===== src/rtl/canny_pkg.sv =====
// Shared definitions for the Canny gradient stages: packed-word field
// positions, one-hot NMS direction codes, class codes and tangent constants.
package canny_pkg;

    // Field positions inside the packed 16-bit gradient word {class, dir, mag}
    localparam int MAG_LSB = 0;
    localparam int DIR_LSB = 10;
    localparam int CLS_LSB = 14;

    // tan(22.5 deg) and tan(67.5 deg) in Q8
    localparam int TAN22_Q8 = 106;
    localparam int TAN67_Q8 = 618;

    // One-hot comparison axis used by non-maximum suppression.
    // DIR_D45 compares p13/p31 (gx, gy of opposite sign);
    // DIR_D135 compares p11/p33 (gx, gy of the same sign).
    typedef enum logic [3:0] {
        DIR_NONE = 4'b0000,
        DIR_H    = 4'b0001,
        DIR_D45  = 4'b0010,
        DIR_V    = 4'b0100,
        DIR_D135 = 4'b1000
    } dir_e;

    // Hysteresis class of a pixel
    typedef enum logic [1:0] {
        CLS_NONE   = 2'b00,
        CLS_WEAK   = 2'b01,
        CLS_STRONG = 2'b10
    } cls_e;

endpackage


===== src/rtl/canny_dir_quant.sv =====
// Second pipeline stage of the gradient direction path: quantises the
// gradient angle to one of four NMS axes using Q8 tangent products.
module canny_dir_quant
    import canny_pkg::*;
#(
    parameter int GRAD_WIDTH = 11
) (
    input  logic                  clk,
    input  logic                  rst_s,
    input  logic [GRAD_WIDTH-1:0] abs_x,
    input  logic [GRAD_WIDTH-1:0] abs_y,
    input  logic                  same_sign,
    output dir_e                  dir_q
);

    // Products are kept wide enough that no bit of |g| * 618 is lost
    localparam int PW = GRAD_WIDTH + 10;

    logic [PW-1:0] ay_scaled;
    logic [PW-1:0] ax_tan22;
    logic [PW-1:0] ax_tan67;
    dir_e          dir_d;

    // Compare ay against ax*tan22.5 and ax*tan67.5; equality falls to a diagonal
    always_comb begin
        ay_scaled = PW'(abs_y) << 8;
        ax_tan22  = PW'(abs_x) * PW'(TAN22_Q8);
        ax_tan67  = PW'(abs_x) * PW'(TAN67_Q8);
        dir_d     = DIR_NONE;
        if (abs_x == '0 && abs_y == '0) begin
            dir_d = DIR_NONE;
        end else if (ay_scaled < ax_tan22) begin
            dir_d = DIR_H;
        end else if (ay_scaled > ax_tan67) begin
            dir_d = DIR_V;
        end else if (same_sign) begin
            dir_d = DIR_D135;
        end else begin
            dir_d = DIR_D45;
        end
    end

    // Register the direction code alongside the magnitude of the same pixel
    always_ff @(posedge clk) begin
        if (rst_s) begin
            dir_q <= DIR_NONE;
        end else begin
            dir_q <= dir_d;
        end
    end

endmodule


===== src/rtl/canny_gradient_pack.sv =====
// Packs Sobel gradients into {class, dir, mag} words for NMS, with
// frame-latched double thresholds and a per-frame strong-pixel count.
module canny_gradient_pack
    import canny_pkg::*;
#(
    parameter int GRAD_WIDTH = 11,
    parameter int DATA_WIDTH = 16,
    parameter int CNT_WIDTH  = 20
) (
    input  logic                         clk,
    input  logic                         rst_s,
    input  logic                         per_frame_vsync,
    input  logic                         per_frame_href,
    input  logic                         per_frame_clken,
    input  logic signed [GRAD_WIDTH-1:0] grad_x,
    input  logic signed [GRAD_WIDTH-1:0] grad_y,
    input  logic [9:0]                   thr_high,
    input  logic [9:0]                   thr_low,
    output logic                         grandient_vs,
    output logic                         grandient_hs,
    output logic                         grandient_de,
    output logic [DATA_WIDTH-1:0]        gra_path,
    output logic [CNT_WIDTH-1:0]         frame_strong_cnt,
    output logic                         frame_done
);

    // Input-side frame edge detect and threshold latches
    logic vsync_prev_q, vsync_prev_d;
    logic [9:0] thr_high_l_q, thr_high_l_d;
    logic [9:0] thr_low_l_q, thr_low_l_d;
    // S1: absolute values, sign relation, strobes
    logic [GRAD_WIDTH-1:0] abs_x_q, abs_x_d;
    logic [GRAD_WIDTH-1:0] abs_y_q, abs_y_d;
    logic same_sign_q, same_sign_d;
    logic vs1_q, vs1_d, hs1_q, hs1_d, de1_q, de1_d;
    // S2: saturated magnitude (direction lives in the sub-module)
    logic [GRAD_WIDTH:0] mag_sum;
    logic [9:0] mag2_q, mag2_d;
    logic vs2_q, vs2_d, hs2_q, hs2_d, de2_q, de2_d;
    dir_e dir2_q;
    // S3: class and packed word
    cls_e cls_d;
    logic [DATA_WIDTH-1:0] gra_path_q, gra_path_d;
    logic vs3_q, vs3_d, hs3_q, hs3_d, de3_q, de3_d;
    // Output-side strong-pixel accounting
    logic strong_out, out_fall;
    logic [CNT_WIDTH-1:0] acc_inc;
    logic [CNT_WIDTH-1:0] acc_q, acc_d;
    logic [CNT_WIDTH-1:0] cnt_q, cnt_d;
    logic done_q, done_d;
    logic gx_pos, gx_neg, gy_pos, gy_neg;

    // Next-state logic for every pipeline stage and the frame counter
    always_comb begin
        // Thresholds only move on the input vsync rising edge
        vsync_prev_d = per_frame_vsync;
        thr_high_l_d = thr_high_l_q;
        thr_low_l_d  = thr_low_l_q;
        if (per_frame_vsync && !vsync_prev_q) begin
            thr_high_l_d = thr_high;
            thr_low_l_d  = thr_low;
        end

        // S1: -(-2^(W-1)) wraps to 2^(W-1), which is correct read as unsigned
        gx_neg      = grad_x[GRAD_WIDTH-1];
        gy_neg      = grad_y[GRAD_WIDTH-1];
        gx_pos      = !gx_neg && (grad_x != '0);
        gy_pos      = !gy_neg && (grad_y != '0);
        abs_x_d     = gx_neg ? $unsigned(-grad_x) : $unsigned(grad_x);
        abs_y_d     = gy_neg ? $unsigned(-grad_y) : $unsigned(grad_y);
        same_sign_d = (gx_pos && gy_pos) || (gx_neg && gy_neg);
        vs1_d       = per_frame_vsync;
        hs1_d       = per_frame_href;
        de1_d       = per_frame_clken;

        // S2: L1 magnitude saturated to the 10-bit field
        mag_sum = {1'b0, abs_x_q} + {1'b0, abs_y_q};
        mag2_d  = (mag_sum > (GRAD_WIDTH + 1)'(1023)) ? 10'h3FF : mag_sum[9:0];
        vs2_d   = vs1_q;
        hs2_d   = hs1_q;
        de2_d   = de1_q;

        // S3: classify against this frame's thresholds and pack
        cls_d = CLS_NONE;
        if (mag2_q >= thr_high_l_q) begin
            cls_d = CLS_STRONG;
        end else if (mag2_q >= thr_low_l_q) begin
            cls_d = CLS_WEAK;
        end
        gra_path_d = '0;
        if (de2_q) begin
            gra_path_d[CLS_LSB +: 2] = cls_d;
            gra_path_d[DIR_LSB +: 4] = dir2_q;
            gra_path_d[MAG_LSB +: 10] = mag2_q;
        end
        vs3_d = vs2_q;
        hs3_d = hs2_q;
        de3_d = de2_q;

        // Count pixels as they leave; the frame closes when output vsync falls,
        // so the pixel on the output in that same cycle still belongs to it
        strong_out = de3_q && (gra_path_q[CLS_LSB +: 2] == CLS_STRONG);
        acc_inc    = acc_q;
        if (strong_out && (acc_q != '1)) begin
            acc_inc = acc_q + 1'b1;
        end
        out_fall = vs3_q && !vs2_q;
        acc_d    = acc_inc;
        cnt_d    = cnt_q;
        done_d   = 1'b0;
        if (out_fall) begin
            cnt_d  = acc_inc;
            acc_d  = '0;
            done_d = 1'b1;
        end
    end

    // State registers; reset drops in-flight pixels and reopens the thresholds
    always_ff @(posedge clk) begin
        if (rst_s) begin
            vsync_prev_q <= 1'b0;
            thr_high_l_q <= 10'h3FF;
            thr_low_l_q  <= 10'h3FF;
            abs_x_q      <= '0;
            abs_y_q      <= '0;
            same_sign_q  <= 1'b0;
            vs1_q        <= 1'b0;
            hs1_q        <= 1'b0;
            de1_q        <= 1'b0;
            mag2_q       <= '0;
            vs2_q        <= 1'b0;
            hs2_q        <= 1'b0;
            de2_q        <= 1'b0;
            gra_path_q   <= '0;
            vs3_q        <= 1'b0;
            hs3_q        <= 1'b0;
            de3_q        <= 1'b0;
            acc_q        <= '0;
            cnt_q        <= '0;
            done_q       <= 1'b0;
        end else begin
            vsync_prev_q <= vsync_prev_d;
            thr_high_l_q <= thr_high_l_d;
            thr_low_l_q  <= thr_low_l_d;
            abs_x_q      <= abs_x_d;
            abs_y_q      <= abs_y_d;
            same_sign_q  <= same_sign_d;
            vs1_q        <= vs1_d;
            hs1_q        <= hs1_d;
            de1_q        <= de1_d;
            mag2_q       <= mag2_d;
            vs2_q        <= vs2_d;
            hs2_q        <= hs2_d;
            de2_q        <= de2_d;
            gra_path_q   <= gra_path_d;
            vs3_q        <= vs3_d;
            hs3_q        <= hs3_d;
            de3_q        <= de3_d;
            acc_q        <= acc_d;
            cnt_q        <= cnt_d;
            done_q       <= done_d;
        end
    end

    canny_dir_quant #(
        .GRAD_WIDTH (GRAD_WIDTH)
    ) u_dir_quant (
        .clk       (clk),
        .rst_s     (rst_s),
        .abs_x     (abs_x_q),
        .abs_y     (abs_y_q),
        .same_sign (same_sign_q),
        .dir_q     (dir2_q)
    );

    assign grandient_vs     = vs3_q;
    assign grandient_hs     = hs3_q;
    assign grandient_de     = de3_q;
    assign gra_path         = gra_path_q;
    assign frame_strong_cnt = cnt_q;
    assign frame_done       = done_q;

endmodule


===== config.mk =====
export PLATFORM = asap7
export DESIGN_NAME = canny_gradient_pack
export DESIGN_NICKNAME = d
export VERILOG_FILES = /design/src/rtl/canny_pkg.sv /design/src/rtl/canny_dir_quant.sv /design/src/rtl/canny_gradient_pack.sv
export SDC_FILE = /design/constraint.sdc
export NUM_CORES = 1
export LEC_CHECK = 0
export CELL_PAD_IN_SITES_DETAIL_PLACEMENT = 2
export CELL_PAD_IN_SITES_GLOBAL_PLACEMENT = 2
export CORE_MARGIN = 1
export CORE_UTILIZATION = 46
export CORNER = BC
export CTS_BUF_LIST = BUFx8_ASAP7_75t_R BUFx16f_ASAP7_75t_R
export DETAILED_ROUTE_END_ITERATION = 7
export DONT_BUFFER_PORTS = 1
export GPL_TIMING_DRIVEN = 1
export HOLD_SLACK_MARGIN = 10.0
export PLACE_DENSITY_LB_ADDON = 0.1
export SLEW_MARGIN = 25
export SYNTH_ARGS = -nofsm -noshare
export SYNTH_HDL_FRONTEND = slang
export SYNTH_SLANG_ARGS = --single-unit

===== constraint.sdc =====
# times in ps, capacitances in fF
create_clock -name clk -period 1630 [get_ports clk]
set_clock_uncertainty 20 [all_clocks]
set_input_delay 81.5 -clock clk [delete_from_list [all_inputs] [get_ports clk]]
set_output_delay 81.5 -clock clk [all_outputs]
set_load 1 [all_outputs]

==> impl_metrics.yaml, run 1 <==
run_status:
  status: "finished, final reports clean"
cells_and_area:
  diodes: 0
  n_fill_cell: 1690
  multi_input_area_um2: 83.6
  final_nets: 1053
  syn2layout_area_growth_pct: 7.70
  final_util_pct: 50.3
  seqCellArea_um2: 35.9
  layout-drive-gt1-share_pct: 40.3
floorplanning:
  core_um2: 273
  fp-row-count: 61
  initial_core_util_pct: 46.7
  fp.dieH_um: 18.7
  die_w_um: 18.7
  io_pins: 87
  dieArea_um2: 348
global_route:
  grt_max_degree: 41
  track_usage_pct: 9.60
  grt_overflow: 0
  grt_pass1_vias: 8392
  grt_first_pass_wirelength_um: 4280
timing:
  finalSetupViolCount: 0
  maxSlewViolCount: 0
  timing.final.crit_share_pct: 38.9
  rsz0062_at_grt: "false"
  setup-tns-final_ps: 0
  hold_viol: 0
  min_period_ps: 634
  max_slew_margin_pct: 39.0
  max_freq_ghz: 1.58
  tightest_slew_ps: 195
  hold_slack_ps: 7.61
logic_synthesis:
  syn-num-nets: 1064
  synth.most_common_cell: "DFFHQNx1"
  ys_seq_area_share_pct: 28.1
  ys_ff_latch: 123
  synth_compound_area_share_pct: 16.8
  synth_comb_area_leader: "simple AND/OR/NAND/NOR gates"
  synth-simple-area-share_pct: 23.4
  synthCells: 984
  synthDistinctLibCells: 41
  syn_area_per_cell_um2: 0.130
  synth_top_cell_area_share_pct: 28.1
  syn-cell-area_um2: 128
  synth-adder-area-share_pct: 9.80
  synthTopCellsByCount: "DFFHQNx1, INVx1, XNOR2x2"
  ys_warn_count: 1
  synth_top_cell_by_area: "DFFHQNx1"
  synth.area.top_cells: "DFFHQNx1, XNOR2x2, FAx1"
  async_flop_share_pct: 0
  synth_ff_type: "DFFHQNx1"
  synth_xor_area_share_pct: 15.5
drt:
  wl_m3_um: 1450
  dr.pass1.iters: 4
  wl_per_cell_um: 2.41
  ant_nets: 0
  drt_wl_total_um: 2670
  vias: 8077
  viasPerCell: 7.29
  drtIter0Drc: 153
  m2_length_um: 1040
  m4_wirelength_um: 130
  drc: 0
worst_hold_path:
  min_from: "u_dir_quant.dir_q[3]"
  hold_end: "gra_path[13]"
  worstHoldPathCells: 1
  hp-class: "reg2reg"
worst_setup_path:
  startpoint: "abs_x_q[6]"
  r2r_start: "abs_x_q[6]"
  reg2reg_setup_slack_ps: 996
  critical_path_class: "reg2reg"
  arrival_ps: 661
  crit_fanout: 27
  r2r_end: "u_dir_quant.dir_q[3]"
  endpoint_kind: "flop"
  critPathRequiredTime_ps: 1657
  ff2ff_path_depth: 18
  critPathLaunchType: "flop"
placement:
  place.gp.congestion: 0.536
  port_buffers: 0
  dp_hpwl_um: 2010
clock_network:
  cts-root-buf: "BUFx8"
  cts_num_sinks: 123
  tritoncts: "built"
  clock_path_buffers: 2
  h-tree-depth: 4
  clk_transition_reported_paths_ps: 12
  post_cts_resized: 0
  cts_made_buffers: 17
  clk_latency_ps: 61
power:
  power_density_nw_per_um2: 3700
  intPower_mw: 0.337
  seqPwrFrac_pct: 25.8
  ir_drop_mv: 1.68
  p_leak_nw: 94.5
  p_clk_share_pct: 35.3
  p_sw_share_pct: 33.7
  p_switching_mw: 0.171
  p_comb_share_pct: 38.9
flow_run:
  cap_violations: 0
metrics by stage:
stage | std cells | setup WS [ps] | instance area, um2 | total power, mW
floorplan | 984 | 1031 | 128 | 0.316
global placement | 1061 | 1004 | 128 | 0.328
detailed placement | 1061 | 998 | 128 | 0.331
CTS | 1105 | 999 | 137 | 0.511
global route | 1108 | 977 | 137 | 0.523
finish | 1108 | 996 | 137 | 0.508
final cells by class:
cell class | count | share of cell area [%]
timing repair buffer | 16 | 0.859
inverter | 109 | 3.49
clock buffer | 19 | 4.33
clock inverter | 13 | 1.80
multi-input combinational | 706 | 60.8
sequential | 123 | 26.1
tap | 122 | 2.59
layer usage:
metal | vias up | track usage, % | share of wire, %
M2 | 4625 | 20.0 | 39
M1 | 3147 | - | -
M5 | 0 | 2.12 | 2.2
M6 | 0 | 0 | 0
M7 | - | 0 | 0
M4 | 57 | 2.03 | 4.9
M3 | 248 | 22.1 | 54
worst max-delay path by stage:
stage                           end  slack [ps]  depth (start not counted)
2_1_floorplan  u_dir_quant.dir_q[1]        1031                         20
3_3_place_gp   u_dir_quant.dir_q[1]        1004                         18
3_5_place_dp   u_dir_quant.dir_q[1]         998                         18
4_1_cts        u_dir_quant.dir_q[3]         999                         18
5_1_grt        u_dir_quant.dir_q[3]         977                         17
6_report       u_dir_quant.dir_q[3]         996                         18
power groups by stage:
stage	Sequential (mW)	Combinational [mW]	Clock, mW
after floorplan	0.128	0.187	0
after global placement	0.135	0.193	0
after detailed placement	0.135	0.196	0
after CTS	0.131	0.199	0.181
after global routing	0.132	0.206	0.185
final	0.131	0.198	0.179
what timing repair did:
item / CTS / global route
setup buffers: 0 / 0
hold buffers: 12 / 3
hold endpoints to repair: 33 / 3
state kept, by name, indices dropped and copies added (netlist names), 4 cells and up:
register / count
acc_q: 20
frame_strong_cnt: 20
gra_path: 16
abs_x_q: 11
abs_y_q: 11
mag2_q: 10
thr_high_l_q: 10
thr_low_l_q: 10
u_dir_quant.dir_q: 4
cell usage in the layout (no fill, tap or decap), types with 4 or more instances in the layout:
| cell | instances |
|---|---|
| INVx1 | 107 |
| DFFHQNx1 | 123 |
| NAND2x1 | 69 |
| AO32x1 | 4 |
| OR2x2 | 56 |
| NAND3x1 | 7 |
| NOR2x1 | 53 |
| AND4x1 | 9 |
| OR3x1 | 35 |
| OA31x2 | 4 |
| OR4x1 | 14 |
| OA211x2 | 8 |
| AO31x2 | 4 |
| XNOR2x2 | 80 |
| XOR2x2 | 42 |
| OAI22x1 | 21 |
| AOI21x1 | 11 |
| AND5x1 | 6 |
| AND3x1 | 13 |
| AO21x1 | 56 |
| FAx1 | 33 |
| MAJx2 | 44 |
| OA21x2 | 41 |
| BUFx16f | 18 |
| BUFx2 | 15 |
| AND2x2 | 53 |
| AO221x1 | 6 |
| AO211x2 | 4 |
| OAI21x1 | 12 |
worst max-delay path, cell delays in order (launching register included):
cell	delay [ps]
DFFHQNx1	103
OR2x2	37
FAx1	42
FAx1	40
INVx1	16
FAx1	71
XNOR2x2	35
OR4x1	27
OR3x1	22
AO22x1	21
MAJx2	22
OA21x2	17
AO21x1	19
XOR2x2	26
OR2x2	16
AND2x2	18
AO31x2	16
AO211x2	21
AND3x1	18
cells by family (layout without fill, tap and decap cells):
family                   after synthesis  count (layout)
AO/OA/AOI/OAI                        181             181
XOR/XNOR                             123             123
adder cells (fa/ha/maj)               77              77
buffers and inverters                155             157
flip-flops                           123             123
AND/OR/NAND/NOR                      325             325
Power figures use the tool's default switching activity.
==> run 2: changes to the inputs <==
--- a/config.mk
+++ b/config.mk
@@ -5,10 +5,11 @@
 export SDC_FILE = /design/constraint.sdc
 export NUM_CORES = 1
 export LEC_CHECK = 0
+export ABC_AREA = 1
 export CELL_PAD_IN_SITES_DETAIL_PLACEMENT = 2
 export CELL_PAD_IN_SITES_GLOBAL_PLACEMENT = 2
 export CORE_MARGIN = 1
-export CORE_UTILIZATION = 46
+export CORE_UTILIZATION = 42
 export CORNER = BC
 export CTS_BUF_LIST = BUFx8_ASAP7_75t_R BUFx16f_ASAP7_75t_R
 export DETAILED_ROUTE_END_ITERATION = 7
==> constraint.sdc (replaced) <==
# times in ps, capacitances in fF
create_clock -name clk -period 640 [get_ports clk]
set_clock_uncertainty 20 [all_clocks]
set_input_delay 32 -clock clk [delete_from_list [all_inputs] [get_ports clk]]
set_output_delay 32 -clock clk [all_outputs]
set_load 1 [all_outputs]
==> run 2 against run 1 <==
Largest cell class unchanged; sequential cell count did not move; non-clock buffer count rose by 197; via count rose by 35%; utilization fell by 0.78 points; maximum frequency rose by 8.6%; first-iteration DRC count rose by 10%; global-route usage rose by 2.8 points; critical path depth rose by 1; register-to-register slack got worse by 940 ps; synthesized area rose by 11%.
==> impl_metrics.yaml, run 2 <==
run_status:
  status: "finished, final reports clean"
logic_synthesis:
  synth_top_cell_by_area: "DFFHQNx1"
  async_flop_share_pct: 0
  synthDistinctLibCells: 44
  synth_ff_type: "DFFHQNx1"
  syn_area_per_cell_um2: 0.118
  ys_ff_latch: 123
  ys_seq_area_share_pct: 25.3
  syn-num-nets: 1283
  synth_top_cell_area_share_pct: 25.3
  ys_warn_count: 1
  syn-cell-area_um2: 142
  synthTopCellsByCount: "INVx1, DFFHQNx1, NOR2x1"
  synthCells: 1203
  synth.area.top_cells: "DFFHQNx1, XOR2x2, AOI21x1"
  synth.most_common_cell: "INVx1"
power:
  p_switching_mw: 0.483
  seqPwrFrac_pct: 25.3
  p_clk_share_pct: 31.0
  ir_drop_mv: 3.21
  power_density_nw_per_um2: 7840
  p_leak_nw: 106
  intPower_mw: 0.804
  p_comb_share_pct: 43.7
  p_sw_share_pct: 37.5
global_route:
  track_usage_pct: 12.4
  grt_use_m4_pct: 2.20
  grt_pass1_vias: 10872
  use_m2_pct: 25.1
  grt_first_pass_wirelength_um: 6280
  grt_overflow: 0
  top_usage_layer: "M3"
  m3_usage_pct: 29.6
  grt_max_degree: 51
drt:
  wl_per_cell_um: 2.70
  m4_wirelength_um: 199
  drtIter0Drc: 169
  wl_m3_um: 2350
  drt_wl_total_um: 4170
  drc: 0
  ant_nets: 0
  m2_length_um: 1510
  viasPerCell: 7.08
  dr.pass1.iters: 4
  vias: 10932
worst_hold_path:
  hp-class: "in2reg"
clock_network:
  h-tree-depth: 4
  tritoncts: "built"
  cts_made_buffers: 17
  cts-root-buf: "BUFx8"
  clk_transition_reported_paths_ps: 11
  cts_num_sinks: 123
  clock_path_buffers: 2
  clk_latency_ps: 62
worst_setup_path:
  reg2reg_setup_slack_ps: 56
  r2r_start: "abs_x_q[1]"
  critPathLaunchType: "flop"
  cp_top_family: "simple AND/OR/NAND/NOR gates"
  cp-endpoint: "u_dir_quant.dir_q[1]"
  startpoint: "abs_x_q[1]"
  slowest_delay_ps: 77
  arrival_ps: 613
  crit_cells: 19
  cp_num_buf_inv: 1
  r2r_end: "u_dir_quant.dir_q[1]"
  crit_slowest_cell: "DFFHQNx1"
  critPathRequiredTime_ps: 669
  critical_path_class: "reg2reg"
  endpoint_kind: "flop"
  crit_fanout: 11
  crit_chain: "NOR2x1 -> INVx1 -> FAx1 -> XOR2x2 -> FAx1 -> NOR2x1 -> AO21x1 -> AO21x1 -> NAND2x1 -> AOI21x1 -> AOI21x1 -> OAI21x1 -> XOR2x2 -> XOR2x2 -> NAND2x1 -> AOI21x1 -> AOI21x1 -> NAND2x1 -> NOR3x1"
  ff2ff_path_depth: 19
  cpMostUsedCell: "AOI21x1"
timing:
  maxSlewViolCount: 0
  setup-tns-final_ps: 0
  finalSetupViolCount: 0
  hold_viol: 0
  timing.final.crit_share_pct: 91.2
  max_slew_margin_pct: 30.1
  rsz0062_at_grt: "false"
  tightest_slew_ps: 224
  max_freq_ghz: 1.71
  min_period_ps: 584
floorplanning:
  fp.dieH_um: 20.4
  core_um2: 331
  die_w_um: 20.4
  io_pins: 87
  fp-row-count: 67
  initial_core_util_pct: 42.8
  dieArea_um2: 415
cells_and_area:
  diodes: 0
  final_area_um2: 164
  seqCellArea_um2: 35.9
  layout-drive-gt1-share_pct: 34.4
  layout_commonest_cell: "INVx1"
  syn2layout_area_growth_pct: 15.8
  multi_input_area_um2: 92.0
  final_cell_mix: "INVx1, BUFx2, DFFHQNx1"
  n_fill_cell: 2346
  final-instance-count-excl-fill: 1543
  final_nets: 1478
placement:
  dp_hpwl_um: 2600
  port_buffers: 0
  placed_area_um2: 143
  dpl.cell_count: 1305
  place.gp.congestion: 0.581
flow_run:
  cap_violations: 0
[run 2: cell types whose count changed after synthesis, moves of 26 or more]
cell     delta
OR3x1      -33
OR2x2      -45
AOI21x1    +76
OAI21x1    +58
XNOR2x2    -62
XOR2x2     +26
NOR2x1     +50
AO21x1     +27
INVx1     +117
MAJx2      -36
[run 2: worst min-delay path by stage]
stage / to / from / cells past startpoint / slack (ps)
2_1_floorplan: de2_q / de1_q / 1 / 13
3_3_place_gp: grandient_vs / rst_s / 1 / 11
3_5_place_dp: grandient_vs / rst_s / 1 / 12
4_1_cts: abs_x_q[3] / grad_x[10] / 5 / 11
5_1_grt: abs_y_q[9] / grad_y[9] / 6 / 11
6_report: abs_y_q[9] / grad_y[9] / 6 / 11
[run 2: layer usage]
metal | up-vias | share of wire, %
M7 | - | 0
M6 | 0 | 0
M5 | 0 | 2.6
M4 | 85 | 4.8
M3 | 416 | 56
M2 | 6302 | 36
M1 | 4129 | -
[run 2: area by class of cell]
cell class	count	share of cell area [%]
clock buffer	18	3.34
clock inverter	12	0.444
inverter	235	6.41
multi-input combinational	808	56.1
sequential	123	21.9
tap	134	2.38
timing repair buffer	213	9.51
[run 2: per-stage QoR]
| stage | setup WS, ps | power [mW] | hold slack [ps] | util [%] |
|---|---|---|---|---|
| floorplan | 121 | 0.806 | 12.8 | - |
| global placement | 96.5 | 0.841 | 11.1 | 43.1 |
| detailed placement | 85.6 | 0.846 | 12.4 | 43.1 |
| CTS | 83.5 | 1.27 | 10.5 | 49.6 |
| global route | 46.0 | 1.32 | 10.9 | 49.6 |
| finish | 56.4 | 1.29 | 10.6 | 49.6 |
[run 2: what timing repair did]
action	in CTS	in global routing
hold buffers	208	0
hold endpoints to repair	81	0
setup buffers	0	0
gates resized for setup	0	0
endpoints found under the setup margin	0	0
[run 2: cell families after synthesis]
| logic type | after synthesis | share of synthesized area, % |
|---|---|---|
| AND/OR/NAND/NOR | 366 | 25.1 |
| XOR/XNOR | 90 | 10.2 |
| adder cells (fa/ha/maj) | 41 | 5.49 |
| AO/OA/AOI/OAI | 311 | 24.1 |
| buffers and inverters | 272 | 9.78 |
| flip-flops | 123 | 25.3 |
[run 2: power by group through the flow]
stage	Clock (mW)	Sequential, mW	Combinational [mW]
global placement	0	0.332	0.509
detailed placement	0	0.332	0.514
floorplan	0	0.324	0.482
global route	0.410	0.326	0.585
CTS	0.393	0.325	0.552
finish	0.399	0.326	0.562
[run 2: worst register-to-register path, stage by stage (launching register included)]
cell      delay (ps)
DFFHQNx1          77
NOR2x1            40
INVx1             27
FAx1              58
XOR2x2            36
FAx1              60
NOR2x1            30
AO21x1            24
AO21x1            28
NAND2x1           15
AOI21x1            9
AOI21x1           13
OAI21x1           12
XOR2x2            29
XOR2x2            26
NAND2x1            8
AOI21x1           15
AOI21x1           14
NAND2x1           17
NOR3x1            15
==> run 3: changes to the inputs <==
--- a/config.mk
+++ b/config.mk
@@ -5,11 +5,10 @@
 export SDC_FILE = /design/constraint.sdc
 export NUM_CORES = 1
 export LEC_CHECK = 0
-export ABC_AREA = 1
 export CELL_PAD_IN_SITES_DETAIL_PLACEMENT = 2
 export CELL_PAD_IN_SITES_GLOBAL_PLACEMENT = 2
 export CORE_MARGIN = 1
-export CORE_UTILIZATION = 42
+export CORE_UTILIZATION = 43
 export CORNER = BC
 export CTS_BUF_LIST = BUFx8_ASAP7_75t_R BUFx16f_ASAP7_75t_R
 export DETAILED_ROUTE_END_ITERATION = 7
==> run 3 against run 2 <==
Sequential share of layout area increased by 1.7 points; routed wire length decreased by 20%; critical path type unchanged; non-clock buffer count increased by 2; final cell count decreased by 15%; die area decreased by 11%; via count decreased by 16%; worst setup slack got worse by 9.4 ps; register-to-register slack got worse by 9 ps; clock power increased by 16%; first-iteration DRC count decreased by 8.9%; largest cell class unchanged; final area decreased by 7.2%.
==> impl_metrics.yaml, run 3 (same netlist as run 1, synthesis figures left out) <==
worst_setup_path:
  critical_path_class: "reg2reg"
  arrival_ps: 622
  cp_num_buf_inv: 2
  cp_top_family: "compound AO/OA/AOI/OAI gates"
  cpMostUsedCell: "AO21x1"
  crit_fanout: 9
  critPathRequiredTime_ps: 669
  crit_slowest_cell: "FAx1"
  critPathLaunchType: "flop"
  crit_chain: "BUFx3 -> XNOR2x2 -> INVx1 -> AO21x1 -> OA211x2 -> FAx1 -> OR2x2 -> MAJx2 -> AND2x2 -> AO22x1 -> AO211x2 -> AO21x1 -> AO21x1 -> AO32x1 -> OA21x2 -> OA31x2 -> NOR2x1 -> AND3x1"
  endpoint_kind: "flop"
  slowest_delay_ps: 100
drt:
  wl_per_cell_um: 2.53
  dr.pass1.iters: 4
  drc: 0
  drtIter0Drc: 154
  ant_nets: 0
  drt_wl_total_um: 3320
  viasPerCell: 6.98
  vias: 9154
cells_and_area:
  diodes: 0
  final_cell_mix: "BUFx2, DFFHQNx1, INVx1"
  final_area_um2: 152
  layout_commonest_cell: "BUFx2"
  layout-drive-gt1-share_pct: 50.2
  syn2layout_area_growth_pct: 19.3
  final_nets: 1252
floorplanning:
  io_pins: 87
  dieArea_um2: 370
  fp-row-count: 63
  fp.dieH_um: 19.2
  initial_core_util_pct: 43.7
  die_w_um: 19.2
  core_um2: 292
timing:
  rsz0062_at_grt: "false"
  hold_viol: 0
  hold_slack_ps: 11.3
  maxSlewViolCount: 0
  finalSetupViolCount: 0
  tightest_slew_ps: 186
  max_slew_margin_pct: 41.7
  min_period_ps: 593
  setup-tns-final_ps: 0
  timing.final.crit_share_pct: 92.7
  max_freq_ghz: 1.69
  layout_setup_ws_ps: 46.9
clock_network:
  post_cts_resized: 0
  clk_latency_ps: 67
  cts_num_sinks: 123
  clk_transition_reported_paths_ps: 11
  clock_path_buffers: 2
  postCtsSetupBuffers: 0
  cts-root-buf: "BUFx8"
  h-tree-depth: 4
  tritoncts: "built"
  ctsHoldBuffers: 202
  cts_made_buffers: 17
worst_hold_path:
  hp-class: "in2reg"
power:
  p_leak_nw: 105
  power_density_nw_per_um2: 8800
  power_mw: 1.34
  ir_drop_mv: 3.49
placement:
  place.gp.congestion: 0.576
  pre_cts_slack_ps: 55.1
  dp_hpwl_um: 2130
  placed_area_um2: 129
  port_buffers: 0
global_route:
  grt_first_pass_wirelength_um: 5220
  grt_max_degree: 41
  grt_pass1_vias: 9552
  grt_overflow: 0
  track_usage_pct: 11.2
flow_run:
  cap_violations: 0
run_status:
  status: "finished, final reports clean"
## run 3: area by class of cell
type	count	area, um2
fill	1925	140
multi-input combinational	706	83.5
sequential	123	35.9
timing repair buffer	215	15.9
clock buffer	19	5.95
inverter	109	4.80
tap	126	3.67
clock inverter	13	2.49
## run 3: final timing paths
path | from | depth (start not counted) | slack (ps) | end
setup / recovery | abs_x_q[5] | 18 | 47 | u_dir_quant.dir_q[3]
hold / removal | grad_x[2] | 6 | 11 | abs_x_q[2]
setup reg to reg | abs_x_q[5] | 18 | 47 | u_dir_quant.dir_q[3]
hold reg to reg | u_dir_quant.dir_q[3] | 1 | 12 | gra_path[13]
## run 3: routing by layer
layer | global-route usage (%) | wire [um] | vias to the layer above
M2 | 24.1 | 1320 | 5266
M6 | 0 | 0 | 0
M5 | 2.00 | 67 | 0
M1 | - | - | 3546
M7 | 0 | 0 | -
M4 | 2.00 | 118 | 58
M3 | 25.8 | 1810 | 284
## run 3: power by group
group          total, mW  switching, mW  internal [mW]  leakage, nW
registers          0.325         0.0168          0.308         19.4
clock network      0.461          0.176          0.286         7.19
logic              0.553          0.264          0.288         78.7
## run 3: metrics by stage
stage | util, % | cells
floorplan | - | 984
global placement | 44.2 | 1077
detailed placement | 44.2 | 1077
CTS | 52.1 | 1311
global route | 52.1 | 1311
finish | 52.1 | 1311
## run 3: worst reg2reg max path: stages (launching register included)
cell,delay [ps]
DFFHQNx1,66
BUFx3,31
XNOR2x2,29
INVx1,10
AO21x1,16
OA211x2,29
FAx1,100
OR2x2,38
MAJx2,24
AND2x2,21
AO22x1,25
AO211x2,23
AO21x1,21
AO21x1,21
AO32x1,27
OA21x2,20
OA31x2,24
NOR2x1,14
AND3x1,19
